### src/rtl/fetch_decode_skid_reg.sv
// IF->ID pipeline register with a one-entry skid: 1-cycle latency, full throughput.
// Back-pressure: in_ready_o drops the cycle after the skid fills; flush drops both entries.
module fetch_decode_skid_reg #(
  parameter int                  PC_W     = 32,
  parameter int                  INST_W   = 32,
  parameter logic [INST_W-1:0]   NOP_INST = {INST_W{1'b0}},
  parameter int                  CNT_W    = 16
) (
  input  logic              clk_i,
  input  logic              rst_i,
  input  logic              in_valid_i,
  output logic              in_ready_o,
  input  logic [PC_W-1:0]   in_pc_i,
  input  logic [INST_W-1:0] in_inst_i,
  input  logic              flush_i,
  output logic              out_valid_o,
  input  logic              out_ready_i,
  output logic [PC_W-1:0]   out_pc_o,
  output logic [INST_W-1:0] out_inst_o,
  input  logic              clr_cnt_i,
  output logic [CNT_W-1:0]  stall_cnt_o
);

  logic              m_valid;
  logic [PC_W-1:0]   m_pc;
  logic [INST_W-1:0] m_inst;
  logic              s_valid;
  logic [PC_W-1:0]   s_pc;
  logic [INST_W-1:0] s_inst;
  logic              acc;
  logic              drn;

  assign in_ready_o  = !s_valid && !rst_i;
  assign acc         = in_valid_i && in_ready_o;
  assign drn         = m_valid && out_ready_i;
  assign out_valid_o = m_valid;
  assign out_pc_o    = m_pc;
  assign out_inst_o  = m_valid ? m_inst : NOP_INST;

  always_ff @(posedge clk_i) begin
    if (rst_i) begin
      m_valid <= 1'b0;
      m_pc    <= '0;
      m_inst  <= NOP_INST;
      s_valid <= 1'b0;
      s_pc    <= '0;
      s_inst  <= NOP_INST;
    end else if (flush_i) begin
      // PC is left as-is so the last issued address stays observable.
      m_valid <= 1'b0;
      m_inst  <= NOP_INST;
      s_valid <= 1'b0;
    end else if (!m_valid || drn) begin
      if (s_valid) begin
        m_valid <= 1'b1;
        m_pc    <= s_pc;
        m_inst  <= s_inst;
        s_valid <= 1'b0;
      end else if (acc) begin
        m_valid <= 1'b1;
        m_pc    <= in_pc_i;
        m_inst  <= in_inst_i;
      end else begin
        m_valid <= 1'b0;
        m_inst  <= NOP_INST;
      end
    end else if (acc) begin
      s_valid <= 1'b1;
      s_pc    <= in_pc_i;
      s_inst  <= in_inst_i;
    end
  end

  always_ff @(posedge clk_i) begin
    if (rst_i) begin
      stall_cnt_o <= '0;
    end else if (clr_cnt_i) begin
      stall_cnt_o <= '0;
    end else if (m_valid && !out_ready_i && (stall_cnt_o != {CNT_W{1'b1}})) begin
      stall_cnt_o <= stall_cnt_o + 1'b1;
    end
  end

endmodule
### config.mk
export PLATFORM = ihp-sg13g2
export DESIGN_NAME = fetch_decode_skid_reg
export DESIGN_NICKNAME = d
export VERILOG_FILES = /design/src/rtl/fetch_decode_skid_reg.sv
export SDC_FILE = /design/constraint.sdc
export NUM_CORES = 1
export LEC_CHECK = 0
export ABC_CLOCK_PERIOD_IN_PS = 1550
export CORE_MARGIN = 18
export CORE_UTILIZATION = 62
export DETAILED_ROUTE_END_ITERATION = 10
export DONT_BUFFER_PORTS = 1
export GPL_TIMING_DRIVEN = 1
export PLACE_DENSITY = 0.82
export REMOVE_ABC_BUFFERS = 1
export SETUP_SLACK_MARGIN = 0.05
export SKIP_LAST_GASP = 1
export SLEW_MARGIN = 20
export SYNTH_ARGS = -nofsm -noshare
export SYNTH_HDL_FRONTEND = slang
export SYNTH_SLANG_ARGS = --single-unit
### constraint.sdc
create_clock -name clk_i -period 1.55 [get_ports clk_i]
set_clock_uncertainty 0.15 [all_clocks]
set_input_delay 0.2325 -clock clk_i [delete_from_list [all_inputs] [get_ports clk_i]]
set_output_delay 0.2325 -clock clk_i [all_outputs]
set_load 0.05 [all_outputs]
After elaboration in Yosys (flattened, before gate mapping)
Cells that the tools add are included.
W data, S select, Z words.

cells by class
  add/sub/neg operators = 1
  equality and inequality tests = 1
  muxes and demuxes = 7
  bitwise gates (word level) = 2
  reductions and logical operators = 16

operators with widths
  cell                     number
  $mux W32                 5
  $add A16 B1 Y16 const B  1
  $ne A16 B16 Y1 const B   1
  $reduce_and A3 Y1        2
  $logic_and A1 B1 Y1      5
  $logic_not A1 Y1         4
  $reduce_or A2 Y1         2
  $reduce_or A3 Y1         1
  $mux W1                  2
  $not A1 Y1               2
  $reduce_bool A2 Y1       1
  $logic_or A1 B1 Y1       1

storage, ports and cells
  bits in registers = 146
  output and inout bits = 82

Depth between registers and ports, before layout
Gate-level depths: netlist (run 1).

  word-level depth = 5
  depth in mapped cells = 7

Worst setup path before layout (run 1)
OpenSTA, ideal clock, no wires.

  kind = flip-flop to flip-flop
  start point = register stall_cnt_o[6]
  end point = register stall_cnt_o[11]
  setup time = 0.118 ns
  data arrival time = 1.145 ns
  required time = 1.282 ns
  setup slack = 0.137 ns
  stages on the path, launching flop included = 5
  path buffers = 0
  clock period less this slack = 1.413 ns
  cell sequence = dfrbpq_1 -> nand4_1 -> nor4_2 -> nand3_1 -> mux2_1

between the ends
  cells in the longest elaborated chain, start to end = 2
  elaborated cells between the ends (all ways) = 3
  classes of those cells = add/sub (1); eq/ne (1); reduce/logical (1)

RTL lines
  item                                                     line  source
  from (decl)                                              21    output logic [CNT_W-1:0] stall_cnt_o
  from (signal assigned)                                   80    stall_cnt_o <= stall_cnt_o + 1'b1;
  branches (longest 2 deep; another with $add A16 B1 Y16)  n/a

Parallel ways; which one is timed is not known.
A chain may end at the register's enable or synchronous reset.

Final worst setup path (run 1)
  start point = register m_valid (netlist: out_valid_o)
  end point = output port out_inst_o[29]

between the ends
  cells in the longest elaborated chain, start to end = 1

RTL lines
  item                    line  source
  from (decl)             24    logic m_valid;
  from (signal assigned)  42    m_valid <= 1'b0;
  from (signal assigned)  50    m_valid <= 1'b0;
  from (signal assigned)  55    m_valid <= 1'b1;
  $mux W32                38    assign out_inst_o = m_valid ? m_inst : NOP_INST;
  to (decl)               19    output logic [INST_W-1:0] out_inst_o,

No other way between the ends.

==> results of run 1 <==
[Yosys cell counts, drive strengths merged]
cell	count	area share, %
tiehi	1	0.056
nor3	103	7.3
and3	2	0.20
dfrbpq	146	56
inv	4	0.17
nand3	3	0.21
nand2	135	7.7
nand4	8	0.68
nor2	42	2.4
a221oi	33	3.7
or4	1	0.11
and4	1	0.11
nand3b	2	0.20
and2	38	2.7
or3	2	0.20
a21o	2	0.20
nor2b	3	0.21
o21ai	8	0.56
or2	3	0.21
nor4	3	0.34
nand2b	1	0.071
a21oi	110	7.8
buf	70	4.4
mux2	34	4.8
[area by class of cell]
cell class | count | area, um^2 | area share, %
tie cells | 146 | 1060 | 6.20
inverters | 4 | 21.8 | 0.127
repair buffers | 182 | 2130 | 12.4
clock buffers | 49 | 1500 | 8.80
multi-input cells | 534 | 5150 | 30.1
clock inverters | 14 | 76.2 | 0.446
flip-flops and latches | 146 | 7150 | 41.9
[logic make-up (layout without fill, tap and decap cells)]
family | after synthesis | in the layout | synth area share, %
other | 1 | 146 | 0.0565
multiplexers | 34 | 34 | 4.80
AND/OR/NAND/NOR | 347 | 347 | 22.6
flip-flops | 146 | 146 | 55.7
buffers and inverters | 74 | 249 | 4.56
AO/OA/AOI/OAI | 153 | 153 | 12.3
[timing repair]
item                                    in CTS  in global routing
hold buffers                                57                 12
endpoints found under the setup margin      36                 51
pin swaps                                    1                  4
setup buffers                                0                  5
resized for setup                           24                 18
hold endpoints to repair                   136                 96
[worst min-delay path by stage]
stage | slack, ns | endpoint
after detailed placement | 0.14 | s_inst[1]
after global routing | 0.009 | out_pc_o[6]
after CTS | -0.21 | s_inst[3]
after floorplan | 0.12 | s_pc[0]
after global placement | 0.13 | s_pc[20]
final | 0.0002 | out_pc_o[6]
[worst max-delay path, cell delays in order (launching register included)]
cell	delay, ns
dfrbpq_2	0.22
buf_8	0.10
buf_4	0.11
buf_8	0.08
and2_2	0.18
[flip-flops by register name, indices dropped and copies added, names as in the netlist]
register     cells
stall_cnt_o     16
out_pc_o        32
s_inst          32
s_valid          1
s_pc            32
out_valid_o      1
m_inst          32
[routing by layer]
layer   up-vias  global-route usage [%]  wire (um)
Metal5        -                       0         11
Metal4        5                   0.979       2810
Metal3      412                    17.6      12900
Metal2     3240                    34.3      17300
Metal1     3251                       -          -
[power by group through the flow]
stage | clock network, mW | registers [mW] | logic [mW]
floorplan | 0 | 5.31 | 0.168
CTS | 4.43 | 5.28 | 0.353
finish | 4.47 | 5.28 | 0.433
global placement | 0 | 5.32 | 0.233
global route | 4.65 | 5.29 | 0.468
detailed placement | 0 | 5.33 | 0.240
==> results_dict.tcl, run 1 <==
set metrics [dict create \
    placement_rows 37 \
    root_buffer "buf_8" \
    post-place-ws_ns 0.0367 \
    ys_warn_count 1 \
    first_pass_iters 4 \
    start_kind "flop" \
    finalNonFillerCells 1075 \
    initialDrtViolationCount 594 \
    setup_viol 0 \
    clkPwrFrac_pct 43.9 \
    synth_seq_cells 146 \
    antenna_left 0 \
    max_slew.worst_pin.slew_ns 0.312 \
    reg2reg_depth 6 \
    placedCellCount 938 \
    layout_common_cells "tiehi (146), dfrbpq_1 (145), nand2_1 (133)" \
    startpoint "out_valid_o" \
    clkSlewWorstSetupHoldPaths_ns 0.03 \
    wl_mm 33.0 \
    place_congestion 0.532 \
    clockBufferDepth 3 \
    p_per_area_nw_per_um2 596 \
    min_path_type "in -> reg" \
    hold_ws_ns 0.000166 \
    clock_latency_ns 0.37 \
    period_share_pct 92.3 \
    crit_end "out_inst_o[29]" \
    die_area_um2 32400 \
    cts_buffers 49 \
    taps 0 \
    slew_viol_final 0 \
    synthCells 755 \
    via_count 6908 \
    fill_cells 628 \
    outcome "finished, violations left" \
    swShare_pct 17.0 \
    ios 152 \
    final_area_um2 17100 \
    diodes 0 \
    grt_pass1_wl_mm 46.9 \
    placed_area_um2 14200 \
    htreeDepth 5 \
    synth.distinct_cells 29 \
    end_kind "output port" \
    area_delta_synth_final_pct 33.1 \
    die_h_um 180 \
    hold_violations 0 \
    drc 0 \
    routedWlPerCell_um 30.7 \
    worstPathArrival_ns 1.05 \
    tns_ns 0 \
    r2r_start "out_valid_o" \
    whs_path_depth 3 \
    rsz0062_at_grt "no" \
    place_hpwl_mm 20.5 \
    cp_max_fo 8 \
    rrSetupSlack_ns 0.12 \
    syn-cell-area_um2 12800 \
    drive_gt1_share_pct 9.58 \
    pwr-share-seq_pct 51.8 \
    avgViaCountPerCell 6.43 \
    grt.total_usage_pct 12.7 \
    fin_nets 1133 \
    crit_type "reg -> out" \
    period_needed_ns 1.43 \
    synth-seq-area-share_pct 55.7 \
    switchingPower_mw 1.74 \
    rr_endpoint "s_pc[15]" \
    die_width_um 180 \
    cts_tree "done" \
    leakagePower_nw 335 \
    grt_max_degree 101 \
    final_common_cell "tiehi" \
    start_util_pct 64.0 \
    antenna_found_initial 0 \
    core_area_um2 20100 \
    drv_cap 0 \
    drv_fanout 2 \
    first_global_vias 6564 \
    portBuffers 0 \
    violations "fanout limit" \
    worst_slack_ns 0.120 \
    final_core_util_pct 85.2 \
    power_mw 10.2 \
    peakVddDrop_v 0.00612 \
    min_from "in_pc_i[6]" \
    pwr-share-comb_pct 4.2 \
    synth.avg_cell_area_um2 17.0 \
    p_int_mw 8.46 \
    max_freq_mhz 699 \
    clock_sinks 146 \
    slew_headroom_pct 87.6 \
    cp.required_ns 1.17 \
    gr-total-overflow 0 \
]
Note: power is estimated with default switching activity, not from simulation.
==> run 2: changes to the inputs <==
--- a/config.mk
+++ b/config.mk
@@ -5,7 +5,7 @@
 export SDC_FILE = /design/constraint.sdc
 export NUM_CORES = 1
 export LEC_CHECK = 0
-export ABC_CLOCK_PERIOD_IN_PS = 1550
+export ABC_CLOCK_PERIOD_IN_PS = 1600
 export CORE_MARGIN = 18
 export CORE_UTILIZATION = 62
 export DETAILED_ROUTE_END_ITERATION = 10
==> constraint.sdc (replaced) <==
create_clock -name clk_i -period 1.6 [get_ports clk_i]
set_clock_uncertainty 0.15 [all_clocks]
set_input_delay 0.24 -clock clk_i [delete_from_list [all_inputs] [get_ports clk_i]]
set_output_delay 0.24 -clock clk_i [all_outputs]
set_load 0.05 [all_outputs]
==> run 2 against run 1 <==
The flow finishes with violations (hold timing, fanout limit). Register-to-register slack about the same. Flip-flop and latch count stayed put. Combinational power decreased by 4%. Worst hold slack worse by 0.010 ns.
==> results_dict.tcl, run 2 (same netlist as run 1, synthesis figures left out) <==
set metrics [dict create \
    cts_tree "done" \
    period_share_pct 92.5 \
    period_needed_ns 1.48 \
    rsz0062_at_grt "yes" \
    hold_ws_ns -0.0103 \
    placedCellCount 942 \
    setup_viol 0 \
    initialDrtViolationCount 528 \
    start_kind "flop" \
    violations "hold timing, fanout limit" \
    antenna_found_initial 0 \
    core_area_um2 20100 \
    clockBufferDepth 3 \
    swShare_pct 16.9 \
    peakVddDrop_v 0.00426 \
    portBuffers 0 \
    max_slew.worst_pin.slew_ns 0.306 \
    place_congestion 0.525 \
    place_hpwl_mm 20.5 \
    slew_viol_final 0 \
    antenna_left 0 \
    cp_max_fo 7 \
    min_path_type "in -> reg" \
    worst_slack_ns 0.120 \
    grt_pass1_wl_mm 46.9 \
    finalNonFillerCells 1076 \
    tns_ns 0 \
    die_area_um2 32400 \
    taps 0 \
    final_common_cell "tiehi" \
    hold_violations 1 \
    slew_headroom_pct 87.8 \
    start_util_pct 64.0 \
    pwr-share-seq_pct 51.9 \
    crit_type "reg -> out" \
    root_buffer "buf_8" \
    post-place-ws_ns 0.0965 \
    cp.required_ns 1.21 \
    drv_cap 0 \
    cts_buffers 49 \
    worstPathArrival_ns 1.09 \
    htreeDepth 5 \
    diodes 0 \
    area_delta_synth_final_pct 32.5 \
    die_h_um 180 \
    avgViaCountPerCell 6.41 \
    leakagePower_nw 337 \
    drive_gt1_share_pct 8.83 \
    clkSlewWorstSetupHoldPaths_ns 0.03 \
    clkPwrFrac_pct 43.9 \
    grt.total_usage_pct 12.7 \
    drv_fanout 2 \
    pwr-share-comb_pct 4.2 \
    drc 0 \
    gr-total-overflow 0 \
    clock_latency_ns 0.36 \
    max_freq_mhz 676 \
    wl_mm 32.8 \
    p_int_mw 8.19 \
    switchingPower_mw 1.67 \
    via_count 6901 \
    outcome "finished, violations left" \
    clock_sinks 146 \
    grt_max_degree 101 \
    routedWlPerCell_um 30.5 \
    first_global_vias 6531 \
    placement_rows 37 \
    ios 152 \
    final_area_um2 17000 \
    end_kind "output port" \
    fin_nets 1134 \
    first_pass_iters 4 \
    layout_common_cells "tiehi (146), dfrbpq_1 (144), nand2_1 (134)" \
    p_per_area_nw_per_um2 579 \
    die_width_um 180 \
    placed_area_um2 14200 \
]
==> run 2: changes by cell type in the layout (fill, tap and decap cells not counted) <==
cell,before,now
buf_2,12,13
and4_1,0,1
and4_2,1,0
and2_1,16,19
nand2_1,133,134
and2_2,22,19
dfrbpq_1,145,144
dfrbpq_2,1,2
nand2_2,2,1
buf_1,92,96
buf_8,40,36
a21o_1,1,2
a21o_2,1,0
==> run 2: worst paths after layout <==
path | start | endpoint | slack [ns] | cells after the start
max | out_valid_o | out_inst_o[20] | 0.12 | 3
min | in_pc_i[29] | out_pc_o[29] | -0.01 | 3
max reg2reg | s_valid | out_pc_o[13] | 0.13 | 6
min reg2reg | s_pc[11] | s_pc[11] | 0.15 | 2
==> run 2: area by class of cell <==
type | count | area (um^2)
clock buffers | 49 | 1500
flip-flops and latches | 146 | 7160
tie cells | 146 | 1060
multi-input cells | 534 | 5140
clock inverters | 14 | 76.2
inverters | 4 | 21.8
repair buffers | 183 | 2070
fillers | 628 | 3050
==> run 2: per-layer routing <==
layer | vias up | wire, um | GRT usage (%)
Metal1 | 3256 | - | -
Metal2 | 3257 | 17600 | 35.0
Metal3 | 381 | 12800 | 17.5
Metal4 | 7 | 2410 | 0.447
Metal5 | - | 32 | 0
==> run 2: repair_timing <==
action,4_1_cts,5_1_grt
pin swaps,2,2
gates resized for setup,24,6
setup buffers,0,2
endpoints found under the hold margin,136,96
hold buffers,55,14
setup endpoints to repair,27,77
==> run 2: power by group through the flow <==
stage	logic [mW]	registers, mW	clock network, mW
6_report	0.417	5.12	4.32
5_1_grt	0.451	5.12	4.51
2_1_floorplan	0.162	5.15	0
3_5_place_dp	0.234	5.16	0
4_1_cts	0.339	5.12	4.31
3_3_place_gp	0.225	5.16	0
==> run 2: through the flow <==
stage	power, mW	hold WS [ns]	util [%]
3_5_place_dp	5.39	0.138	70.7
5_1_grt	10.1	-0.0209	84.8
3_3_place_gp	5.38	0.132	70.7
2_1_floorplan	5.31	0.121	-
4_1_cts	9.77	-0.213	83.3
6_report	9.86	-0.0103	84.8
==> run 2: worst max-delay path: stages, from the launching register on <==
cell and delay [ns]:
dfrbpq_2 0.21, buf_8 0.09, buf_2 0.16, and2_1 0.26
==> run 3: changes to the inputs <==
--- a/config.mk
+++ b/config.mk
@@ -5,6 +5,7 @@
 export SDC_FILE = /design/constraint.sdc
 export NUM_CORES = 1
 export LEC_CHECK = 0
+export ABC_AREA = 1
 export ABC_CLOCK_PERIOD_IN_PS = 1600
 export CORE_MARGIN = 18
 export CORE_UTILIZATION = 62
@@ -14,7 +15,6 @@
 export PLACE_DENSITY = 0.82
 export REMOVE_ABC_BUFFERS = 1
 export SETUP_SLACK_MARGIN = 0.05
-export SKIP_LAST_GASP = 1
 export SLEW_MARGIN = 20
 export SYNTH_ARGS = -nofsm -noshare
 export SYNTH_HDL_FRONTEND = slang
==> run 3 against run 2 <==
The run ends with fanout limit, setup timing unresolved. Critical path depth rose by 9. Final area is 2.5% higher. Via count up 5.5%. Die area shrank 0.63%. Count of clock-buffer cells in the layout unchanged. Critical path type is now reg -> reg. Non-clock buffer count increased by 41. First-iteration DRC count grew 5.3%. Total power increased by 0.45%. Register-to-register slack got worse by 0.43 ns. Combinational power grew 4.8%. Synthesized cell count is 8.3% higher.
==> results_dict.tcl, run 3 <==
set metrics [dict create \
    switchingPower_mw 1.70 \
    outcome "finished, violations left" \
    syn-cell-area_um2 12700 \
    cts_buffers 49 \
    synth-seq-area-share_pct 56.1 \
    via_count 7279 \
    taps 0 \
    final_core_util_pct 87.3 \
    grt_max_degree 17 \
    placement_rows 37 \
    antenna_found_initial 0 \
    yosysTopAreaCellShare_pct 56.1 \
    synth.most_common_cell "a21oi_1" \
    clkPwrFrac_pct 43.9 \
    hold_violations 0 \
    cp_max_fo 8 \
    pwr-share-comb_pct 4.4 \
    min_path_type "in -> reg" \
    initialDrtViolationCount 556 \
    wl_metal4_mm 2.76 \
    finalNonFillerCells 1185 \
    portBuffers 0 \
    ios 152 \
    tns_ns -4.00 \
    synth.avg_cell_area_um2 15.6 \
    synthCells 818 \
    synthFlopType "dfrbpq_1" \
    period_share_pct 119 \
    slew_headroom_pct 87.3 \
    diodes 0 \
    metal2Wirelength_mm 17.8 \
    fill_cells 576 \
    regArea_um2 7160 \
    max_slew.worst_pin.slew_ns 0.318 \
    drv_fanout 1 \
    slew_viol_final 0 \
    max_freq_mhz 526 \
    hold_ws_ns 0.0237 \
    cts_tree "done" \
    start_util_pct 63.7 \
    clock_latency_ns 0.37 \
    drc 0 \
    rrSetupSlack_ns -0.30 \
    die_width_um 179 \
    first_pass_iters 5 \
    whs_path_depth 4 \
    wl_metal3_mm 12.5 \
    synth_seq_cells 146 \
    min_from "in_valid_i" \
    wl_mm 33.0 \
    final_common_cell "a21oi_1" \
    r2r_start "stall_cnt_o[0]" \
    p_int_mw 8.20 \
    routedWlPerCell_um 27.9 \
    setup_viol 16 \
    multi_input_area_um2 4550 \
    start_kind "flop" \
    cp.required_ns 1.69 \
    violations "fanout limit, setup timing" \
    root_buffer "buf_8" \
    drv_cap 0 \
    synth_commonest_cells "a21oi_1 (172), dfrbpq_1 (146), o21ai_1 (114), inv_1 (110), nand2_1 (72)" \
    synth_area_leaders "dfrbpq_1 (56%), a21oi_1 (12%), o21ai_1 (8.1%)" \
    place_hpwl_mm 20.2 \
    gr-total-overflow 0 \
    placed_area_um2 14400 \
    peakVddDrop_v 0.00586 \
    end_kind "flop" \
    pwr-share-seq_pct 51.7 \
    whs_endpoint "s_valid" \
    layout_common_cells "a21oi_1 (168), tiehi (146), dfrbpq_1 (144)" \
    power_mw 9.90 \
    swShare_pct 17.2 \
    htreeDepth 5 \
    clock_sinks 146 \
    synth.distinct_cells 22 \
    die_h_um 179 \
    worst_slack_ns -0.300 \
    maxUsedRoutingLayer "Metal5" \
    crit_type "reg -> reg" \
    placedCellCount 1028 \
    rr_endpoint "stall_cnt_o[2]" \
    fin_nets 1243 \
    reg2reg_depth 12 \
    worstPathArrival_ns 1.99 \
    place_congestion 0.519 \
    grt_pass1_wl_mm 48.6 \
    period_needed_ns 1.90 \
    final_area_um2 17500 \
    post-place-ws_ns -0.0626 \
    avgViaCountPerCell 6.14 \
    p_per_area_nw_per_um2 567 \
    first_global_vias 6838 \
    clockBufferDepth 3 \
    ys_warn_count 1 \
    drive_gt1_share_pct 11.4 \
    antenna_left 0 \
    grt.total_usage_pct 13.1 \
    area_delta_synth_final_pct 37.0 \
    die_area_um2 32200 \
    yosys.area.top_type "dfrbpq_1" \
    leakagePower_nw 324 \
    core_area_um2 20000 \
    rsz0062_at_grt "yes" \
    clkSlewWorstSetupHoldPaths_ns 0.03 \
]
## run 3: per-layer routing
layer   vias up  track usage [%]
Metal1     3411                -
Metal2     3406             36.4
Metal3      457             17.6
Metal4        5            0.757
Metal5        -                0
## run 3: power groups by stage
stage / combinational, mW / sequential [mW] / clock, mW
finish: 0.437 / 5.12 / 4.34
global route: 0.472 / 5.13 / 4.52
CTS: 0.397 / 5.12 / 4.31
detailed placement: 0.266 / 5.16 / 0
global placement: 0.254 / 5.16 / 0
floorplan: 0.197 / 5.16 / 0
## run 3: worst max-delay path: stages (launching register included)
cell and delay [ns]:
dfrbpq_2 0.19, nand2_2 0.06, nor3_2 0.11, nand4_1 0.22
nor3_2 0.18, nand3_1 0.19, nor3_2 0.14, nand3_1 0.11
buf_4 0.12, buf_8 0.08, nand3_1 0.06, nand2_1 0.09
nor2b_1 0.07
## run 3: layout make-up
class                      instances  share of cell area [%]
tie                              146                    6.07
multi-input combinational        495                    26.1
clock buffer                      49                    8.62
inverter                         111                    3.81
clock inverter                    14                   0.436
sequential                       146                    41.0
timing repair buffer             224                    14.0
## run 3: cell families (layout without fill, tap and decap cells)
family / after synthesis / in the layout / share of synthesized area (%)
AOI/OAI and AO/OA: 318 / 318 / 23.1
buffers and inverters: 176 / 398 / 8.66
and+or+nand+nor: 168 / 168 / 11.0
DFF: 146 / 146 / 56.1
xor gates and xnor gates: 9 / 9 / 1.03
other: 1 / 146 / 0.0570
## run 3: how the worst max path moves through the flow
stage / endpoint / slack (ns) / startpoint
floorplan: s_inst[0] / -3.72 / s_valid
global placement: stall_cnt_o[9] / 0.05 / stall_cnt_o[1]
detailed placement: stall_cnt_o[3] / -0.06 / stall_cnt_o[3]
CTS: stall_cnt_o[3] / -0.04 / stall_cnt_o[1]
global route: stall_cnt_o[2] / -0.38 / stall_cnt_o[1]
finish: stall_cnt_o[2] / -0.30 / stall_cnt_o[0]
## run 3: what timing repair did
item                                    4_1_cts  5_1_grt
pin swaps                                     2        8
setup buffers                                21        5
endpoints found under the setup margin       49       91
hold endpoints to repair                    131        0
hold buffers                                 70        0
resized for setup                            37       34
